<file path="src/rtl/arb_pkg.sv">
// Shared types for the four-way round-robin bus arbiter.
// No logic, so no latency.
// No flow control; types only.
//
// Contents: NUM_REQ, req_idx_t, arb_state_t, idx_to_onehot().
package arb_pkg;

    localparam int NUM_REQ = 4;

    typedef logic [1:0] req_idx_t;

    typedef enum logic {
        IDLE = 1'b0,
        OWN  = 1'b1
    } arb_state_t;

    function automatic logic [NUM_REQ-1:0] idx_to_onehot(input req_idx_t idx);
        return 4'b0001 << idx;
    endfunction

endpackage

</file>
<file path="src/rtl/mux4_1.sv">
// Four-input steering mux for the shared bus data.
// Purely combinational, zero cycles.
// No flow control.
//
// Ports: sel input index, din four WIDTH-bit inputs, dout selected input.
module mux4_1 #(
    parameter int WIDTH = 64
) (
    input  logic [1:0]            sel,
    input  logic [3:0][WIDTH-1:0] din,
    output logic [WIDTH-1:0]      dout
);

    assign dout = din[sel];

endmodule

</file>
<file path="src/rtl/rr_pick4.sv">
// Rotate-priority picker: first asserted request at ptr, ptr+1, ... (mod 4).
// Purely combinational, zero cycles.
// No flow control; the caller decides when the winner is consumed.
//
// Ports: req[3:0] request vector, ptr starting index,
//        winner chosen index (equals ptr when nothing requests), any_req.
module rr_pick4
    import arb_pkg::*;
(
    input  logic [NUM_REQ-1:0] req,
    input  req_idx_t           ptr,
    output req_idx_t           winner,
    output logic               any_req
);

    always_comb begin
        req_idx_t cand;
        winner  = ptr;
        any_req = |req;
        cand    = ptr;
        // Walk from the farthest offset back to offset 0 so the closest
        // requester to ptr is the last assignment and therefore wins.
        for (int k = NUM_REQ - 1; k >= 0; k--) begin
            cand = ptr + req_idx_t'(k);
            if (req[cand]) begin
                winner = cand;
            end
        end
    end

endmodule

</file>
<file path="src/rtl/rr_bus_arbiter4.sv">
// Round-robin owner of one shared WIDTH-bit bus among four burst requesters.
// Grant one cycle after req in IDLE; zero-bubble handoff on final beat; data path is combinational.
// Beats stall while bus_ready is low; owner keeps the bus (revoked after MAX_HOLD stalls with ARB_TIMEOUT_EN).
//
// Optional feature macro: ARB_TIMEOUT_EN (stall-timeout grant revocation).
// Ports: clk, reset_n (async active-low), req/last/req_data per requester,
//        bus_ready from downstream; grant (one-hot), sel, bus_valid,
//        bus_data, bus_last toward downstream; timeout revoke pulse.
module rr_bus_arbiter4
    import arb_pkg::*;
#(
    parameter int WIDTH    = 64,
    parameter int MAX_HOLD = 16
) (
    input  logic                  clk,
    input  logic                  reset_n,
    input  logic [3:0]            req,
    input  logic [3:0]            last,
    input  logic [3:0][WIDTH-1:0] req_data,
    input  logic                  bus_ready,
    output logic [3:0]            grant,
    output logic [1:0]            sel,
    output logic                  bus_valid,
    output logic [WIDTH-1:0]      bus_data,
    output logic                  bus_last,
    output logic                  timeout
);

    arb_state_t state;
    req_idx_t   ptr;
    req_idx_t   pick_ptr;
    req_idx_t   winner;
    logic       any_req;
    logic       owner_req;
    logic       xfer;
    logic       revoke;
    logic       release_bus;

    assign owner_req   = req[sel];
    assign bus_valid   = (state == OWN) & owner_req;
    assign bus_last    = bus_valid & last[sel];
    assign xfer        = bus_valid & bus_ready;
    assign release_bus = (state == OWN) & ((xfer & last[sel]) | ~owner_req | revoke);

    // In OWN the only arbitration that matters is the handoff one, which
    // starts just past the current owner; in IDLE it starts at ptr.
    assign pick_ptr = (state == OWN) ? (sel + 2'd1) : ptr;

    rr_pick4 u_pick (
        .req     (req),
        .ptr     (pick_ptr),
        .winner  (winner),
        .any_req (any_req)
    );

    mux4_1 #(
        .WIDTH (WIDTH)
    ) u_mux (
        .sel  (sel),
        .din  (req_data),
        .dout (bus_data)
    );

`ifdef ARB_TIMEOUT_EN
    localparam int HOLD_W = $clog2(MAX_HOLD + 1);

    logic [HOLD_W-1:0] hold_cnt;
    logic              load_grant;

    assign load_grant = any_req & ((state == IDLE) | release_bus);
    assign revoke     = (state == OWN) & ~xfer & (hold_cnt == HOLD_W'(MAX_HOLD));

    always_ff @(posedge clk or negedge reset_n) begin
        if (!reset_n) begin
            hold_cnt <= '0;
            timeout  <= 1'b0;
        end else begin
            timeout <= revoke;
            if (load_grant || xfer) begin
                hold_cnt <= '0;
            end else if (state == OWN) begin
                hold_cnt <= hold_cnt + 1'b1;
            end
        end
    end
`else
    // Without the timeout feature a stalled owner keeps the bus forever.
    localparam int unused_max_hold = MAX_HOLD;

    assign revoke  = 1'b0;
    assign timeout = 1'b0;
`endif

    always_ff @(posedge clk or negedge reset_n) begin
        if (!reset_n) begin
            state <= IDLE;
            ptr   <= '0;
            grant <= '0;
            sel   <= '0;
        end else begin
            case (state)
                IDLE: begin
                    if (any_req) begin
                        state <= OWN;
                        grant <= idx_to_onehot(winner);
                        sel   <= winner;
                    end
                end
                OWN: begin
                    if (release_bus) begin
                        ptr <= sel + 2'd1;
                        if (any_req) begin
                            grant <= idx_to_onehot(winner);
                            sel   <= winner;
                        end else begin
                            state <= IDLE;
                            grant <= '0;
                        end
                    end
                end
            endcase
        end
    end

endmodule

</file>
<file path="config.mk">
export PLATFORM = asap7
export DESIGN_NAME = rr_bus_arbiter4
export DESIGN_NICKNAME = d
export VERILOG_FILES = /design/src/rtl/arb_pkg.sv /design/src/rtl/mux4_1.sv /design/src/rtl/rr_pick4.sv /design/src/rtl/rr_bus_arbiter4.sv
export SDC_FILE = /design/constraint.sdc
export NUM_CORES = 1
export LEC_CHECK = 0
export ABC_AREA = 1
export BUFFER_PORTS_ARGS = -buffer_cell BUFx3_ASAP7_75t_R
export CORE_MARGIN = 1
export CORE_UTILIZATION = 38
export CORNER = TC
export CTS_CLUSTER_DIAMETER = 25
export DETAILED_ROUTE_END_ITERATION = 6
export MAX_ROUTING_LAYER = M5
export PLACE_DENSITY = 0.81
export SYNTH_ARGS = -nofsm -noshare
export SYNTH_HDL_FRONTEND = slang
export SYNTH_SLANG_ARGS = --single-unit
</file>
<file path="constraint.sdc">
# times in ps, capacitances in fF
create_clock -name clk -period 301 [get_ports clk]
set_clock_uncertainty 10 [all_clocks]
set_input_delay 30.1 -clock clk [delete_from_list [all_inputs] [get_ports clk]]
set_output_delay 30.1 -clock clk [all_outputs]
set_load 2 [all_outputs]
</file>
---- After elaboration in Yosys (flattened, before gate mapping) ----
Cells that the tools add are included.
operators by class
  add/sub/neg operators ................... 4
  magnitude comparators ................... 5
  equality and inequality tests ........... 2
  shift operators ......................... 1
  mux-type cells .......................... 29
  bitwise gates (word level) .............. 8
  reductions and logical operators ........ 3
operators with widths
  cell                                                                          number
  64-bit binary-select mux with 2-bit select                                    1
  64-bit 2-to-1 mux                                                             1
  2-bit by 3-bit less-than comparator with 1-bit output, second input constant  5
  2-bit 2-to-1 mux                                                              7
  1-bit binary-select mux with 2-bit select                                     6
  4-bit 2-to-1 mux                                                              3
  1-bit 2-to-1 mux                                                              8
  4-bit one-hot mux with 2 select lines                                         1
  1-bit AND                                                                     5
  2-bit by 1-bit adder with 2-bit output, second input constant                 2
  2-bit adder, second input constant                                            2
  2-bit one-hot mux with 2 select lines                                         1
  2-bit AND reduction                                                           2
  4-bit OR reduction                                                            1
  1-bit by 2-bit << shifter with 4-bit output, first input constant             1
  2-bit by 1-bit != test with 1-bit output, second input constant               1
  2-bit != test, second input constant                                          1
  1-bit NOT                                                                     2
  1-bit one-hot mux with 2 select lines                                         1
  1-bit OR                                                                      1
word-level totals
  register bits after elaboration ......... 9
  bits of input ports ..................... 267
  output and inout port bits .............. 73
  word-level logic and storage cells ...... 56

---- Longest topological paths before layout ----
Gate-level depths: netlist of the first run.
  depth in word-level cells ............... 13
  depth in mapped cells ................... 11

---- By module ----
From an unflattened synthesis of the first run, not the netlist that was laid out.
unflattened totals
  cell total of the unflattened synthesis .. 739
  area, all modules ....................... 70.684 um^2
by module, submodules not included
  module           times used  cells an instance  area an instance (um^2)
  mux4_1           1           619                55.841
  rr_bus_arbiter4  1           82                 11.037
  rr_pick4         1           38                 3.805

---- Worst setup path before layout of the first run ----
No wires, ideal clock.
  path type ............................... reg-to-reg
  from .................................... reg state
  to ...................................... reg grant[2]
  arrival time ............................ 273.2 ps
  setup slack ............................. -8.9 ps
  stages on the path, launching flop included .. 11
  period minus slack after synthesis ...... 309.9 ps
  path through ............................ DFFASRHQNx1 -> BUFx12f -> INVx4 -> NOR2x1 -> AOI21x1 -> OAI21x1 -> AND2x2 -> NAND2x1 -> AND3x4 -> OAI21x1 -> OAI21x1
on the way
  word-level cells in the longest chain between the ends .. 12
  elaborated cells on any way between the ends .. 30
  those cells by class .................... 3 x add/sub; 2 x eq/ne; 1 x shift; 17 x mux; 6 x bitwise; 1 x reduce/logical
ends and longest elaborated chain
  element                                      line                    RTL
  start, declared                              rr_bus_arbiter4.sv:29   arb_state_t state;
  start signal, assigned                       rr_bus_arbiter4.sv:96   state <= IDLE;
  start signal, assigned                       rr_bus_arbiter4.sv:104  state <= OWN;
  start signal, assigned                       rr_bus_arbiter4.sv:116  state <= IDLE;
  2-bit 2-to-1 mux                             rr_bus_arbiter4.sv:47   assign pick_ptr = (state == OWN) ? (sel + 2'd1) : ptr;
  2-bit adder                                  rr_pick4.sv:24          cand = ptr + req_idx_t'(k);
  1-bit binary-select mux with 2-bit select    rr_pick4.sv:25          if (req[cand]) begin
  1-bit 2-to-1 mux (implied by the code)       rr_pick4.sv:25
  2-bit 2-to-1 mux (4 in series)               rr_pick4.sv:25
  1-bit by 2-bit << shifter with 4-bit output  arb_pkg.sv:18           return 4'b0001 << idx;
  4-bit 2-to-1 mux                             rr_bus_arbiter4.sv:112  if (any_req) begin
  4-bit 2-to-1 mux                             rr_bus_arbiter4.sv:110  if (release_bus) begin
  4-bit one-hot mux with 2 select lines        rr_bus_arbiter4.sv:101  case (state)
  end signal, assigned                         rr_bus_arbiter4.sv:105  grant <= idx_to_onehot(winner);
  end signal, assigned                         rr_bus_arbiter4.sv:113  grant <= idx_to_onehot(winner);
  end, declared                                rr_bus_arbiter4.sv:21   output logic [3:0] grant,
Several ways; a longest one is shown, not always the timed one. The select of a mux whose other input is x is not followed.
A chain may end at the register's enable or synchronous reset.

---- Worst setup path in the final report of the first run ----
  from .................................... reg sel[1]
  to ...................................... out bus_last
on the way
  word-level cells in the longest chain between the ends .. 4
  elaborated cells on any way between the ends .. 6
  those cells by class .................... 4 x mux; 2 x bitwise
ends and longest elaborated chain
  element                                    line                    RTL
  start, declared                            rr_bus_arbiter4.sv:22   output logic [1:0] sel,
  start signal, assigned                     rr_bus_arbiter4.sv:106  sel <= winner;
  start signal, assigned                     rr_bus_arbiter4.sv:114  sel <= winner;
  1-bit binary-select mux with 2-bit select  rr_bus_arbiter4.sv:39   assign owner_req = req[sel];
  1-bit 2-to-1 mux (implied by the code)     rr_bus_arbiter4.sv:39
  1-bit AND                                  rr_bus_arbiter4.sv:40   assign bus_valid = (state == OWN) & owner_req;
  1-bit AND *                                rr_bus_arbiter4.sv:41   assign bus_last = bus_valid & last[sel];
  end, declared                              rr_bus_arbiter4.sv:25   output logic bus_last,
Every way passes the cells marked *; elsewhere a longest branch is shown, timed or not. The select of a mux whose other input is x is not followed.

==> results of run 1 <==
==> critical path, stage by stage, from the launching register on <==
cell and delay (ps):
DFFASRHQNx1_ASAP7_75t_R 65, BUFx3_ASAP7_75t_R 31, BUFx3_ASAP7_75t_R 22, OA21x2_ASAP7_75t_R 25, OA21x2_ASAP7_75t_R 21, NOR2x2_ASAP7_75t_R 14, NOR2x1_ASAP7_75t_R 15, AND2x2_ASAP7_75t_R 22
BUFx3_ASAP7_75t_R 19
==> worst min-delay path by stage <==
| stage | from | endpoint | depth (start not counted) | slack (ps) |
|---|---|---|---|---|
| after floorplan | reset_n | grant[0] | 0 | -1 |
| after global placement | reset_n | grant[3] | 1 | 17 |
| after detailed placement | reset_n | grant[3] | 1 | 18 |
| after CTS | reset_n | grant[3] | 3 | 0.7 |
| after global routing | reset_n | grant[2] | 3 | 2 |
| final | reset_n | grant[3] | 3 | 0.3 |
==> kinds of logic (layout without fill, tap and decap cells) <==
group | after synthesis | after routing | share of synthesized area (%)
compound gates | 238 | 238 | 51.8
xor+xnor | 2 | 2 | 0.698
buf+inv | 60 | 397 | 8.70
flops | 9 | 9 | 6.81
other cells | 2 | 10 | 0.175
simple gates | 174 | 174 | 31.8
==> area by class of cell <==
class,count,area [um2]
Clock buffer,4,0.379
Fill cell,700,43.6
Inverter,14,0.875
Multi-Input combinational cell,414,42.8
Sequential cell,9,3.41
Tap cell,84,2.45
Tie cell,10,0.437
Timing Repair Buffer,378,35.8
Timing Repair inverter,1,0.0875
==> placed cells by master (no fill, tap or decap), types with 10 or more instances in the layout <==
cell type and instances:
BUFx3_ASAP7_75t_R 350, OA21x2_ASAP7_75t_R 71, OR2x2_ASAP7_75t_R 68, AO21x1_ASAP7_75t_R 65
AND2x2_ASAP7_75t_R 63, AO22x1_ASAP7_75t_R 57, AOI21x1_ASAP7_75t_R 19, OAI21x1_ASAP7_75t_R 16
NOR2x1_ASAP7_75t_R 14, BUFx6f_ASAP7_75t_R 13, INVx1_ASAP7_75t_R 10
==> state kept, by name, indices dropped and copies added, names as in the netlist <==
signal,count
grant,4
ptr,2
sel,2
state,1
==> power by group through the flow <==
| stage | logic, mW | clock network (mW) | registers [mW] |
|---|---|---|---|
| 2_1_floorplan | 1.24 | 0 | 0.0663 |
| 3_3_place_gp | 1.70 | 0 | 0.0716 |
| 3_5_place_dp | 1.72 | 0 | 0.0724 |
| 4_1_cts | 1.90 | 0.0338 | 0.0685 |
| 5_1_grt | 1.99 | 0.0357 | 0.0695 |
| 6_report | 1.92 | 0.0344 | 0.0683 |
==> repair_timing <==
action / in CTS / in global routing
gates resized for setup: 57 / 10
hold buffers: 2 / 0
pin swaps: 16 / 17
setup buffers: 6 / 0
gates cloned: 9 / 0
hold endpoints to repair: 9 / 0
endpoints found under the setup margin: 74 / 74
==> routing by layer <==
layer  track usage (%)  wire, um  up-vias
M4                4.97       325      205
M6                   -         0        0
M5                6.58       222        0
M1                   -         -     2379
M3                26.7       948      618
M7                   -         0        -
M2                28.8       674     3085
==> per-stage QoR <==
step	instances	cell area, um2	worst slack [ps]
after CTS	914	85.9	-17.8
final	914	86.3	-22.3
after detailed placement	893	81.4	-23.8
after floorplan	493	50.6	-1.10
after global placement	893	81.4	-23.9
after global routing	914	86.3	-28.4
==> run_summary.xml, run 1 <==
<?xml version="1.0" encoding="UTF-8"?>
<metrics>
  <group name="logic_synthesis">
    <metric name="seq_area_frac_synth" unit="%">6.81</metric>
    <metric name="syn-mean-instance-area" unit="um2">0.103</metric>
    <metric name="netlist-cell-type-count" unit="">31</metric>
    <metric name="asyncSetResetFlopFracSynth" unit="%">100</metric>
    <metric name="post_synth_most_frequent_cells" unit="">71 x OA21x2_ASAP7_75t_R, 68 x AND2x2_ASAP7_75t_R, 68 x OR2x2_ASAP7_75t_R</metric>
    <metric name="number_of_storage_elements_in_the_synthesis_netlist" unit="">9</metric>
    <metric name="synth.yosys.warnings" unit="">1</metric>
    <metric name="post-synth-top-area-cell" unit="">AO22x1_ASAP7_75t_R</metric>
    <metric name="fraction_of_synthesized_cell_area_taken_by_the_top_area_cell_type" unit="%">16.8</metric>
    <metric name="synth-main-ff-cell" unit="">DFFASRHQNx1_ASAP7_75t_R</metric>
    <metric name="synth.most_common_cell" unit="">OA21x2_ASAP7_75t_R</metric>
    <metric name="syn_area" unit="um2">50.1</metric>
    <metric name="syn-instance-count" unit="">485</metric>
    <metric name="yosys-top-cells-area" unit="">AO22x1_ASAP7_75t_R 17%, OA21x2_ASAP7_75t_R 14%, AND2x2_ASAP7_75t_R 12%</metric>
  </group>
  <group name="sta">
    <metric name="rsz0062_at_grt" unit="">yes</metric>
    <metric name="hold_violations" unit="">0</metric>
    <metric name="final-max-slew-violation-count" unit="">0</metric>
    <metric name="slew_limit_headroom" unit="%">80.2</metric>
    <metric name="timing.hold.ws" unit="ps">0.314</metric>
    <metric name="finalSetupViolations" unit="">73</metric>
    <metric name="layout_setup_ws" unit="ps">-22.3</metric>
    <metric name="final_period_minus_worst_setup_slack" unit="ps">323</metric>
    <metric name="min_period_over_period" unit="%">107</metric>
    <metric name="final.setup.tns" unit="ps">-761</metric>
    <metric name="fmax" unit="MHz">3090</metric>
    <metric name="worst_pin_slew" unit="ps">63.4</metric>
  </group>
  <group name="critical_path">
    <metric name="r2r_start" unit="">sel[1]</metric>
    <metric name="regToRegEndpoint" unit="">grant[1]</metric>
    <metric name="ff2ff_path_depth" unit="">10</metric>
    <metric name="start_kind" unit="">flip-flop</metric>
    <metric name="timing.critical_path.to" unit="">bus_last</metric>
    <metric name="worst-endpoint-required" unit="ps">261</metric>
    <metric name="critPathMaxFanout" unit="">4</metric>
    <metric name="worst_setup_path_end_kind" unit="">output pin</metric>
    <metric name="critical_path_arrival" unit="ps">283</metric>
    <metric name="worst-setup-path-type" unit="">flip-flop to output pin</metric>
    <metric name="worst-r2r-setup-slack" unit="ps">-21</metric>
    <metric name="timing.critical_path.from" unit="">sel[1]</metric>
  </group>
  <group name="floorplan">
    <metric name="top_level_ports" unit="">340</metric>
    <metric name="initial_core_util" unit="%">38.6</metric>
    <metric name="die-width" unit="um">13.5</metric>
    <metric name="standard_cell_core_area" unit="um2">130</metric>
    <metric name="placementRows" unit="">42</metric>
    <metric name="floorplan.die_area" unit="um2">182</metric>
    <metric name="die_h" unit="um">13.5</metric>
  </group>
  <group name="final_layout">
    <metric name="final_util" unit="%">66.4</metric>
    <metric name="area_growth_from_synthesis_to_layout" unit="%">72.1</metric>
    <metric name="design.final.nets" unit="">1098</metric>
    <metric name="diodes" unit="">0</metric>
    <metric name="drive_above_1_share" unit="%">74.1</metric>
  </group>
  <group name="pwr">
    <metric name="power.ir.vdd_worst" unit="uV">6500</metric>
    <metric name="p_per_area" unit="nW/um2">23500</metric>
    <metric name="sequential_power_share" unit="%">3.4</metric>
    <metric name="total_power" unit="mW">2.02</metric>
    <metric name="net-switching-power" unit="uW">900</metric>
    <metric name="internal_power" unit="mW">1.12</metric>
    <metric name="netSwitchingFraction" unit="%">44.4</metric>
    <metric name="comb_power_share" unit="%">94.9</metric>
    <metric name="clockPowerShare" unit="%">1.7</metric>
    <metric name="static-leakage-power" unit="nW">82.4</metric>
  </group>
  <group name="cts">
    <metric name="insertion_delay" unit="ps">47</metric>
    <metric name="cts_buffers" unit="">3</metric>
    <metric name="clock-sinks" unit="">9</metric>
    <metric name="cts.htree.levels" unit="">1</metric>
    <metric name="clk_transition_reported_paths" unit="ps">15</metric>
    <metric name="cts_tree" unit="">built</metric>
    <metric name="ctsLongestPathBuffers" unit="">2</metric>
    <metric name="root_buffer" unit="">BUFx4_ASAP7_75t_R</metric>
  </group>
  <group name="status">
    <metric name="outcome" unit="">complete, but fails checks</metric>
    <metric name="failing_checks" unit="">negative setup slack</metric>
  </group>
  <group name="placement">
    <metric name="dpl.hpwl" unit="um">1710</metric>
    <metric name="place.gp.congestion" unit="">0.684</metric>
    <metric name="port_buffers" unit="">338</metric>
  </group>
  <group name="routing">
    <metric name="route.vias.total" unit="">6287</metric>
    <metric name="drc_errors" unit="">0</metric>
    <metric name="dr.first_iter.drc_count" unit="">83</metric>
    <metric name="postRouteWirelength" unit="um">2170</metric>
    <metric name="detail-route-antenna-nets" unit="">0</metric>
    <metric name="detail_route.vias_per_cell" unit="">6.88</metric>
    <metric name="detail_routed_net_length_per_standard_cell" unit="um">2.38</metric>
    <metric name="drtPass1Iterations" unit="">3</metric>
  </group>
  <group name="global_route">
    <metric name="grt_overflow" unit="">0</metric>
    <metric name="grt_first_pass_wirelength" unit="um">3170</metric>
    <metric name="first_global_vias" unit="">6025</metric>
    <metric name="grt_start_max_net_pins" unit="">53</metric>
    <metric name="grtUsageTotal" unit="%">17.8</metric>
  </group>
  <group name="flow_run">
    <metric name="max_cap_violations" unit="">0</metric>
  </group>
  <group name="worst_hold_path">
    <metric name="holdCritPathClass" unit="">primary input to async pin</metric>
  </group>
</metrics>
Power figures use the tool's default switching activity.
==> run 2: changes to the inputs <==
--- a/config.mk
+++ b/config.mk
@@ -7,6 +7,7 @@
 export LEC_CHECK = 0
 export ABC_AREA = 1
 export BUFFER_PORTS_ARGS = -buffer_cell BUFx3_ASAP7_75t_R
+export CORE_ASPECT_RATIO = 0.5
 export CORE_MARGIN = 1
 export CORE_UTILIZATION = 38
 export CORNER = TC
@@ -14,6 +15,7 @@
 export DETAILED_ROUTE_END_ITERATION = 6
 export MAX_ROUTING_LAYER = M5
 export PLACE_DENSITY = 0.81
+export REMOVE_ABC_BUFFERS = 1
 export SYNTH_ARGS = -nofsm -noshare
 export SYNTH_HDL_FRONTEND = slang
 export SYNTH_SLANG_ARGS = --single-unit
==> run 2 against run 1 <==
  * The run still ends with negative setup slack unresolved
  * Sequential share of layout area rose by 0.087 points
  * Register-to-register slack got worse by 6 ps
  * Global-route usage fell by 1.5 points
  * Via count fell by 0.52%
  * Utilization rose by 0.087 points
  * Critical path depth fell by 2
  * Hold slack improved by 0.31 ps
  * Cell count fell by 2.6%
  * Maximum frequency fell by 4.7%
  * Worst setup slack got worse by 16 ps
  * Critical path type unchanged
==> run_summary.xml, run 2 (synthesized netlist as in run 1, its figures left out) <==
<?xml version="1.0" encoding="UTF-8"?>
<metrics>
  <group name="status">
    <metric name="outcome" unit="">complete, but fails checks</metric>
    <metric name="failing_checks" unit="">negative setup slack</metric>
  </group>
  <group name="floorplan">
    <metric name="floorplan.die_area" unit="um2">185</metric>
    <metric name="standard_cell_core_area" unit="um2">127</metric>
    <metric name="placementRows" unit="">29</metric>
    <metric name="die_h" unit="um">10.1</metric>
    <metric name="die-width" unit="um">18.2</metric>
    <metric name="top_level_ports" unit="">340</metric>
    <metric name="initial_core_util" unit="%">39.5</metric>
  </group>
  <group name="final_layout">
    <metric name="fin_cells" unit="">890</metric>
    <metric name="register_bank_with_the_most_flops" unit="">grant</metric>
    <metric name="diodes" unit="">0</metric>
    <metric name="area_growth_from_synthesis_to_layout" unit="%">68.4</metric>
    <metric name="mostFrequentLayoutCell" unit="">BUFx3_ASAP7_75t_R</metric>
    <metric name="design.final.nets" unit="">1100</metric>
    <metric name="final_cell_mix" unit="">362 x BUFx3_ASAP7_75t_R, 71 x OA21x2_ASAP7_75t_R, 68 x OR2x2_ASAP7_75t_R</metric>
    <metric name="drive_above_1_share" unit="%">73.7</metric>
    <metric name="layout_top_registers" unit="">grant x4, ptr x2, sel x2</metric>
    <metric name="flip_flop_count_of_the_largest_register_all_copies_and_words_added" unit="">4</metric>
  </group>
  <group name="critical_path">
    <metric name="critical_path_arrival" unit="ps">299</metric>
    <metric name="critical_path.slowest_cell" unit="">DFFASRHQNx1_ASAP7_75t_R</metric>
    <metric name="critical_path.n_buffers_inverters" unit="">4</metric>
    <metric name="worst_path_dominant_cell_family" unit="">buffers and inverters</metric>
    <metric name="worst-endpoint-required" unit="ps">261</metric>
    <metric name="cp_cell_sequence" unit="">BUFx6f -&gt; INVx3 -&gt; BUFx16f -&gt; OR2x2 -&gt; AO22x1 -&gt; BUFx3</metric>
    <metric name="timing.critical_path.slowest_cell_delay" unit="ps">61</metric>
    <metric name="critPathMaxFanout" unit="">87</metric>
    <metric name="ff2ff_path_depth" unit="">11</metric>
    <metric name="path_depth" unit="">6</metric>
    <metric name="start_kind" unit="">flip-flop</metric>
    <metric name="worst_setup_path_end_kind" unit="">output pin</metric>
    <metric name="worst-setup-path-type" unit="">flip-flop to output pin</metric>
  </group>
  <group name="cts">
    <metric name="root_buffer" unit="">BUFx4_ASAP7_75t_R</metric>
    <metric name="cts_buffers" unit="">3</metric>
    <metric name="insertion_delay" unit="ps">47</metric>
    <metric name="ctsLongestPathBuffers" unit="">2</metric>
    <metric name="cts.htree.levels" unit="">1</metric>
    <metric name="clk_transition_reported_paths" unit="ps">15</metric>
    <metric name="clock-sinks" unit="">9</metric>
    <metric name="cts_tree" unit="">built</metric>
  </group>
  <group name="routing">
    <metric name="dr.first_iter.drc_count" unit="">134</metric>
    <metric name="postRouteWirelength" unit="um">2050</metric>
    <metric name="route.vias.total" unit="">6254</metric>
    <metric name="drtPass1Iterations" unit="">4</metric>
    <metric name="detail-route-antenna-nets" unit="">0</metric>
    <metric name="detail_route.vias_per_cell" unit="">7.03</metric>
    <metric name="detail_routed_net_length_per_standard_cell" unit="um">2.30</metric>
    <metric name="drc_errors" unit="">0</metric>
  </group>
  <group name="pwr">
    <metric name="static-leakage-power" unit="nW">80.1</metric>
    <metric name="power.ir.vdd_worst" unit="uV">12400</metric>
    <metric name="p_per_area" unit="nW/um2">23200</metric>
  </group>
  <group name="sta">
    <metric name="slew_limit_headroom" unit="%">70.6</metric>
    <metric name="min_period_over_period" unit="%">113</metric>
    <metric name="fmax" unit="MHz">2950</metric>
    <metric name="final-max-slew-violation-count" unit="">0</metric>
    <metric name="layout_setup_ws" unit="ps">-38.3</metric>
    <metric name="hold_violations" unit="">0</metric>
    <metric name="rsz0062_at_grt" unit="">yes</metric>
    <metric name="final_period_minus_worst_setup_slack" unit="ps">339</metric>
    <metric name="final.setup.tns" unit="ps">-1991</metric>
    <metric name="finalSetupViolations" unit="">74</metric>
    <metric name="worst_pin_slew" unit="ps">94.0</metric>
  </group>
  <group name="flow_run">
    <metric name="max_cap_violations" unit="">0</metric>
  </group>
  <group name="global_route">
    <metric name="first_global_vias" unit="">6155</metric>
    <metric name="grt_first_pass_wirelength" unit="um">3010</metric>
    <metric name="grt_start_max_net_pins" unit="">88</metric>
    <metric name="grtUsageTotal" unit="%">16.4</metric>
    <metric name="grt_overflow" unit="">0</metric>
  </group>
  <group name="worst_hold_path">
    <metric name="holdCritPathClass" unit="">primary input to async pin</metric>
  </group>
  <group name="placement">
    <metric name="place.gp.congestion" unit="">0.683</metric>
    <metric name="port_buffers" unit="">338</metric>
    <metric name="dp_cells" unit="">874</metric>
    <metric name="dpl.hpwl" unit="um">1710</metric>
  </group>
</metrics>
[run 2: layout make-up]
class,count,area (um2)
Sequential cell,9,3.41
Tie cell,10,0.437
Fill cell,690,42.5
Inverter,14,0.758
Tap cell,58,1.69
Timing Repair Buffer,381,34.7
Multi-Input combinational cell,414,43.0
Clock buffer,4,0.379
[run 2: metrics by stage]
stage	power [mW]	area [um2]	utilization [%]	worst slack (ps)	hold WS, ps
after floorplan	1.13	46.8	-	-797	-1.06
final	1.96	84.4	66.5	-38.3	0.620
after detailed placement	1.81	81.2	64.0	-23.1	17.7
after global placement	1.79	81.2	64.0	-17.0	16.8
after CTS	1.89	82.8	65.3	-23.8	1.76
after global routing	2.03	84.4	66.5	-38.2	2.39
[run 2: worst paths after layout]
path | from | endpoint | slack [ps]
max in group asynchronous | reset_n | ptr[1] | 268
min in group clk | req[1] | sel[1] | 31
setup / recovery | sel[1] | bus_data[10] | -38
setup reg to reg | sel[1] | ptr[1] | -27
hold / removal | reset_n | sel[1] | 0.6
hold reg to reg | grant[2] | grant[2] | 64
[run 2: metal layers]
metal / GRT usage [%] / wire (um) / vias to the layer above
M1: - / - / 2381
M2: 24.0 / 607 / 3000
M3: 22.8 / 855 / 556
M4: 4.02 / 210 / 317
M5: 12.0 / 374 / 0
M6: - / 0 / 0
M7: - / 0 / -
[run 2: worst reg2reg max path: cells and delay by family, from the launching register on]
kind	cells	stage delay, ps
flops	1	61
simple gates	3	47
buf+inv	4	96
compound gates	4	98
[run 2: power breakdown]
part | switching, mW | internal, mW
Sequential | 0.0113 | 0.0569
Clock | 0.0129 | 0.0211
Combinational | 0.853 | 1.00
[run 2: timing repair]
item | in CTS | in global routing
resized for setup | 19 | 18
endpoints found under the setup margin | 74 | 74
endpoints found under the hold margin | 9 | 0
pin swaps | 5 | 42
setup buffers | 5 | 5
hold buffers | 2 | 0
==> run 3: changes to the inputs <==
--- a/config.mk
+++ b/config.mk
@@ -6,16 +6,18 @@
 export NUM_CORES = 1
 export LEC_CHECK = 0
 export ABC_AREA = 1
-export BUFFER_PORTS_ARGS = -buffer_cell BUFx3_ASAP7_75t_R
+export BUFFER_PORTS_ARGS = -buffer_cell BUFx2_ASAP7_75t_R
 export CORE_ASPECT_RATIO = 0.5
 export CORE_MARGIN = 1
-export CORE_UTILIZATION = 38
+export CORE_UTILIZATION = 42
 export CORNER = TC
 export CTS_CLUSTER_DIAMETER = 25
 export DETAILED_ROUTE_END_ITERATION = 6
 export MAX_ROUTING_LAYER = M5
-export PLACE_DENSITY = 0.81
+export PLACE_DENSITY = 0.8
 export REMOVE_ABC_BUFFERS = 1
 export SYNTH_ARGS = -nofsm -noshare
 export SYNTH_HDL_FRONTEND = slang
+export SYNTH_HIERARCHICAL = 1
+export SYNTH_MINIMUM_KEEP_SIZE = 0
 export SYNTH_SLANG_ARGS = --single-unit
==> run 3 against run 2 <==
  * The flow still finishes with violations (negative setup slack)
  * Die area is 23% higher
  * Area after synthesis rose by 41%
  * Power increased by 53%
  * Critical endpoint is now grant[2]
  * Largest power group unchanged
==> run_summary.xml, run 3 <==
<?xml version="1.0" encoding="UTF-8"?>
<metrics>
  <group name="status">
    <metric name="outcome" unit="">complete, but fails checks</metric>
    <metric name="failing_checks" unit="">negative setup slack</metric>
  </group>
  <group name="pwr">
    <metric name="power.ir.vdd_worst" unit="uV">7560</metric>
    <metric name="p_per_area" unit="nW/um2">26100</metric>
    <metric name="static-leakage-power" unit="nW">105</metric>
  </group>
  <group name="logic_synthesis">
    <metric name="synth.most_common_cell" unit="">INVx1_ASAP7_75t_R</metric>
    <metric name="syn-mean-instance-area" unit="um2">0.0956</metric>
    <metric name="asyncSetResetFlopFracSynth" unit="%">100</metric>
    <metric name="syn-instance-count" unit="">739</metric>
    <metric name="seq_area_frac_synth" unit="%">4.83</metric>
    <metric name="post-synth-top-area-cell" unit="">NAND2x1_ASAP7_75t_R</metric>
    <metric name="synth.yosys.warnings" unit="">34</metric>
    <metric name="synth-main-ff-cell" unit="">DFFASRHQNx1_ASAP7_75t_R</metric>
    <metric name="netlist-cell-type-count" unit="">34</metric>
    <metric name="yosys-top-cells-area" unit="">NAND2x1_ASAP7_75t_R 16%, OAI21x1_ASAP7_75t_R 12%, AOI21x1_ASAP7_75t_R 12%</metric>
    <metric name="fraction_of_synthesized_cell_area_taken_by_the_top_area_cell_type" unit="%">16.3</metric>
    <metric name="number_of_storage_elements_in_the_synthesis_netlist" unit="">9</metric>
    <metric name="syn_area" unit="um2">70.7</metric>
    <metric name="post_synth_most_frequent_cells" unit="">143 x INVx1_ASAP7_75t_R, 132 x NAND2x1_ASAP7_75t_R, 79 x NOR2x1_ASAP7_75t_R</metric>
  </group>
  <group name="global_route">
    <metric name="grt_first_pass_wirelength" unit="um">3780</metric>
    <metric name="grtUsageTotal" unit="%">16.8</metric>
    <metric name="first_global_vias" unit="">7696</metric>
    <metric name="grt_start_max_net_pins" unit="">35</metric>
    <metric name="grt_overflow" unit="">0</metric>
  </group>
  <group name="critical_path">
    <metric name="critPathMaxFanout" unit="">6</metric>
    <metric name="r2r_start" unit="">sel[0]</metric>
    <metric name="worst-r2r-setup-slack" unit="ps">-68</metric>
    <metric name="regToRegEndpoint" unit="">grant[2]</metric>
    <metric name="worst-setup-path-type" unit="">flip-flop to flip-flop</metric>
    <metric name="start_kind" unit="">flip-flop</metric>
    <metric name="critical_path_arrival" unit="ps">388</metric>
    <metric name="worst_setup_path_end_kind" unit="">flip-flop</metric>
    <metric name="worst-endpoint-required" unit="ps">320</metric>
    <metric name="ff2ff_path_depth" unit="">14</metric>
  </group>
  <group name="worst_hold_path">
    <metric name="holdCritPathClass" unit="">primary input to async pin</metric>
  </group>
  <group name="sta">
    <metric name="rsz0062_at_grt" unit="">yes</metric>
    <metric name="hold_violations" unit="">0</metric>
    <metric name="fmax" unit="MHz">2710</metric>
    <metric name="timing.hold.ws" unit="ps">2.49</metric>
    <metric name="final.setup.tns" unit="ps">-3185</metric>
    <metric name="slew_limit_headroom" unit="%">67.4</metric>
    <metric name="final-max-slew-violation-count" unit="">0</metric>
    <metric name="worst_pin_slew" unit="ps">104</metric>
    <metric name="min_period_over_period" unit="%">123</metric>
    <metric name="finalSetupViolations" unit="">74</metric>
    <metric name="layout_setup_ws" unit="ps">-68.2</metric>
    <metric name="final_period_minus_worst_setup_slack" unit="ps">369</metric>
  </group>
  <group name="final_layout">
    <metric name="layout_top_registers" unit="">grant x4, ptr x2, sel x2</metric>
    <metric name="drive_above_1_share" unit="%">55.7</metric>
    <metric name="design.final.nets" unit="">1409</metric>
    <metric name="diodes" unit="">0</metric>
    <metric name="final_cell_mix" unit="">275 x BUFx2_ASAP7_75t_R, 141 x INVx1_ASAP7_75t_R, 115 x NAND2x1_ASAP7_75t_R</metric>
    <metric name="flip_flop_count_of_the_largest_register_all_copies_and_words_added" unit="">4</metric>
    <metric name="register_bank_with_the_most_flops" unit="">grant</metric>
    <metric name="mostFrequentLayoutCell" unit="">BUFx2_ASAP7_75t_R</metric>
    <metric name="area_growth_from_synthesis_to_layout" unit="%">62.9</metric>
    <metric name="final.fill_count" unit="">799</metric>
  </group>
  <group name="placement">
    <metric name="dpl.hpwl" unit="um">1780</metric>
    <metric name="port_buffers" unit="">338</metric>
    <metric name="place.gp.congestion" unit="">0.638</metric>
    <metric name="place_worst_setup_slack" unit="ps">-86.4</metric>
  </group>
  <group name="routing">
    <metric name="drtPass1Iterations" unit="">4</metric>
    <metric name="detail_routed_net_length_per_standard_cell" unit="um">2.15</metric>
    <metric name="drc_errors" unit="">0</metric>
    <metric name="detail_route.vias_per_cell" unit="">6.32</metric>
    <metric name="route.layer.m2.wl" unit="um">877</metric>
    <metric name="postRouteWirelength" unit="um">2600</metric>
    <metric name="detail-route-antenna-nets" unit="">0</metric>
    <metric name="dr.first_iter.drc_count" unit="">48</metric>
    <metric name="route.vias.total" unit="">7634</metric>
    <metric name="highest-signal-layer" unit="">M5</metric>
    <metric name="route.m3.wl" unit="um">1120</metric>
    <metric name="wl_m4" unit="um">230</metric>
  </group>
  <group name="floorplan">
    <metric name="top_level_ports" unit="">340</metric>
    <metric name="die-width" unit="um">20.3</metric>
    <metric name="floorplan.die_area" unit="um2">227</metric>
    <metric name="standard_cell_core_area" unit="um2">163</metric>
    <metric name="initial_core_util" unit="%">43.3</metric>
    <metric name="placementRows" unit="">33</metric>
    <metric name="die_h" unit="um">11.2</metric>
  </group>
  <group name="cts">
    <metric name="clock-sinks" unit="">9</metric>
    <metric name="clk_transition_reported_paths" unit="ps">14</metric>
    <metric name="insertion_delay" unit="ps">47</metric>
    <metric name="cts_buffers" unit="">3</metric>
    <metric name="cts_tree" unit="">built</metric>
    <metric name="root_buffer" unit="">BUFx4_ASAP7_75t_R</metric>
    <metric name="cts.htree.levels" unit="">1</metric>
    <metric name="ctsLongestPathBuffers" unit="">2</metric>
  </group>
  <group name="flow_run">
    <metric name="max_cap_violations" unit="">0</metric>
  </group>
</metrics>
==> run 3: metal layers <==
layer	up-vias	GRT usage, %
M6	0	-
M3	584	25.0
M1	2980	-
M2	3769	26.7
M5	0	9.43
M4	301	2.44
M7	-	-
==> run 3: logic make-up after synthesis <==
logic type             share of synthesized area (%)
other                                          0.124
flip-flops                                      4.83
AO/OA/AOI/OAI                                   25.6
buffers and inverters                           20.2
AND/OR/NAND/NOR                                 48.5
XOR/XNOR                                       0.722
==> run 3: critical path: stages, from the launching register on <==
cell	delay (ps)
DFFASRHQNx1_ASAP7_75t_R	60
BUFx6f_ASAP7_75t_R	26
INVx8_ASAP7_75t_R	7
NOR2x1_ASAP7_75t_R	8
AO21x2_ASAP7_75t_R	40
XNOR2x1_ASAP7_75t_R	37
INVx3_ASAP7_75t_R	14
NOR2x1_ASAP7_75t_R	16
NOR2x1_ASAP7_75t_R	15
AOI21x1_ASAP7_75t_R	14
XOR2x1_ASAP7_75t_R	30
INVx1_ASAP7_75t_R	15
AND3x1_ASAP7_75t_R	29
NAND3x1_ASAP7_75t_R	11
NAND2x1_ASAP7_75t_R	15
==> run 3: report_power, final <==
part / leakage [nW] / switching (mW) / internal [mW]
Sequential: 1.55 / 0.00867 / 0.0592
Combinational: 103 / 1.38 / 1.52
Clock: 0.426 / 0.0121 / 0.0211
Total: 105 / 1.40 / 1.60
==> run 3: repair_timing <==
action | in CTS | in global routing
pin swaps | 148 | 91
setup buffers | 22 | 8
gates cloned | 31 | 7
endpoints found under the hold margin | 9 | 0
setup endpoints to repair | 76 | 76
hold buffers | 2 | 0
gates resized for setup | 199 | 61
==> run 3: stage by stage <==
step	utilization [%]	std cells	area (um2)	power (mW)
CTS	68.0	1198	111	2.82
global placement	57.8	1139	94.3	2.06
floorplan	-	698	63.5	1.27
global route	70.6	1207	115	3.10
finish	70.6	1207	115	3.00
detailed placement	57.8	1139	94.3	2.09
==> run 3: worst max-delay path by stage <==
stage               end  cells past startpoint  slack, ps  startpoint
2_1_floorplan  grant[0]                     14       -593      sel[0]
3_3_place_gp   grant[0]                     15        -80      sel[0]
3_5_place_dp   grant[0]                     15        -86      sel[0]
4_1_cts        grant[2]                     14        -69      sel[0]
5_1_grt        grant[2]                     14        -80      sel[0]
6_report       grant[2]                     14        -68      sel[0]
==> run 3: area by class of cell <==
cell class,count,area (um2),area share [%]
flip-flops and latches,9,3.41,2.96
inverters,148,6.81,5.91
repair buffers,439,45.9,39.9
well taps,66,1.92,1.67
multi-input cells,531,56.3,48.9
tie cells,10,0.437,0.380
clock buffers,4,0.379,0.329
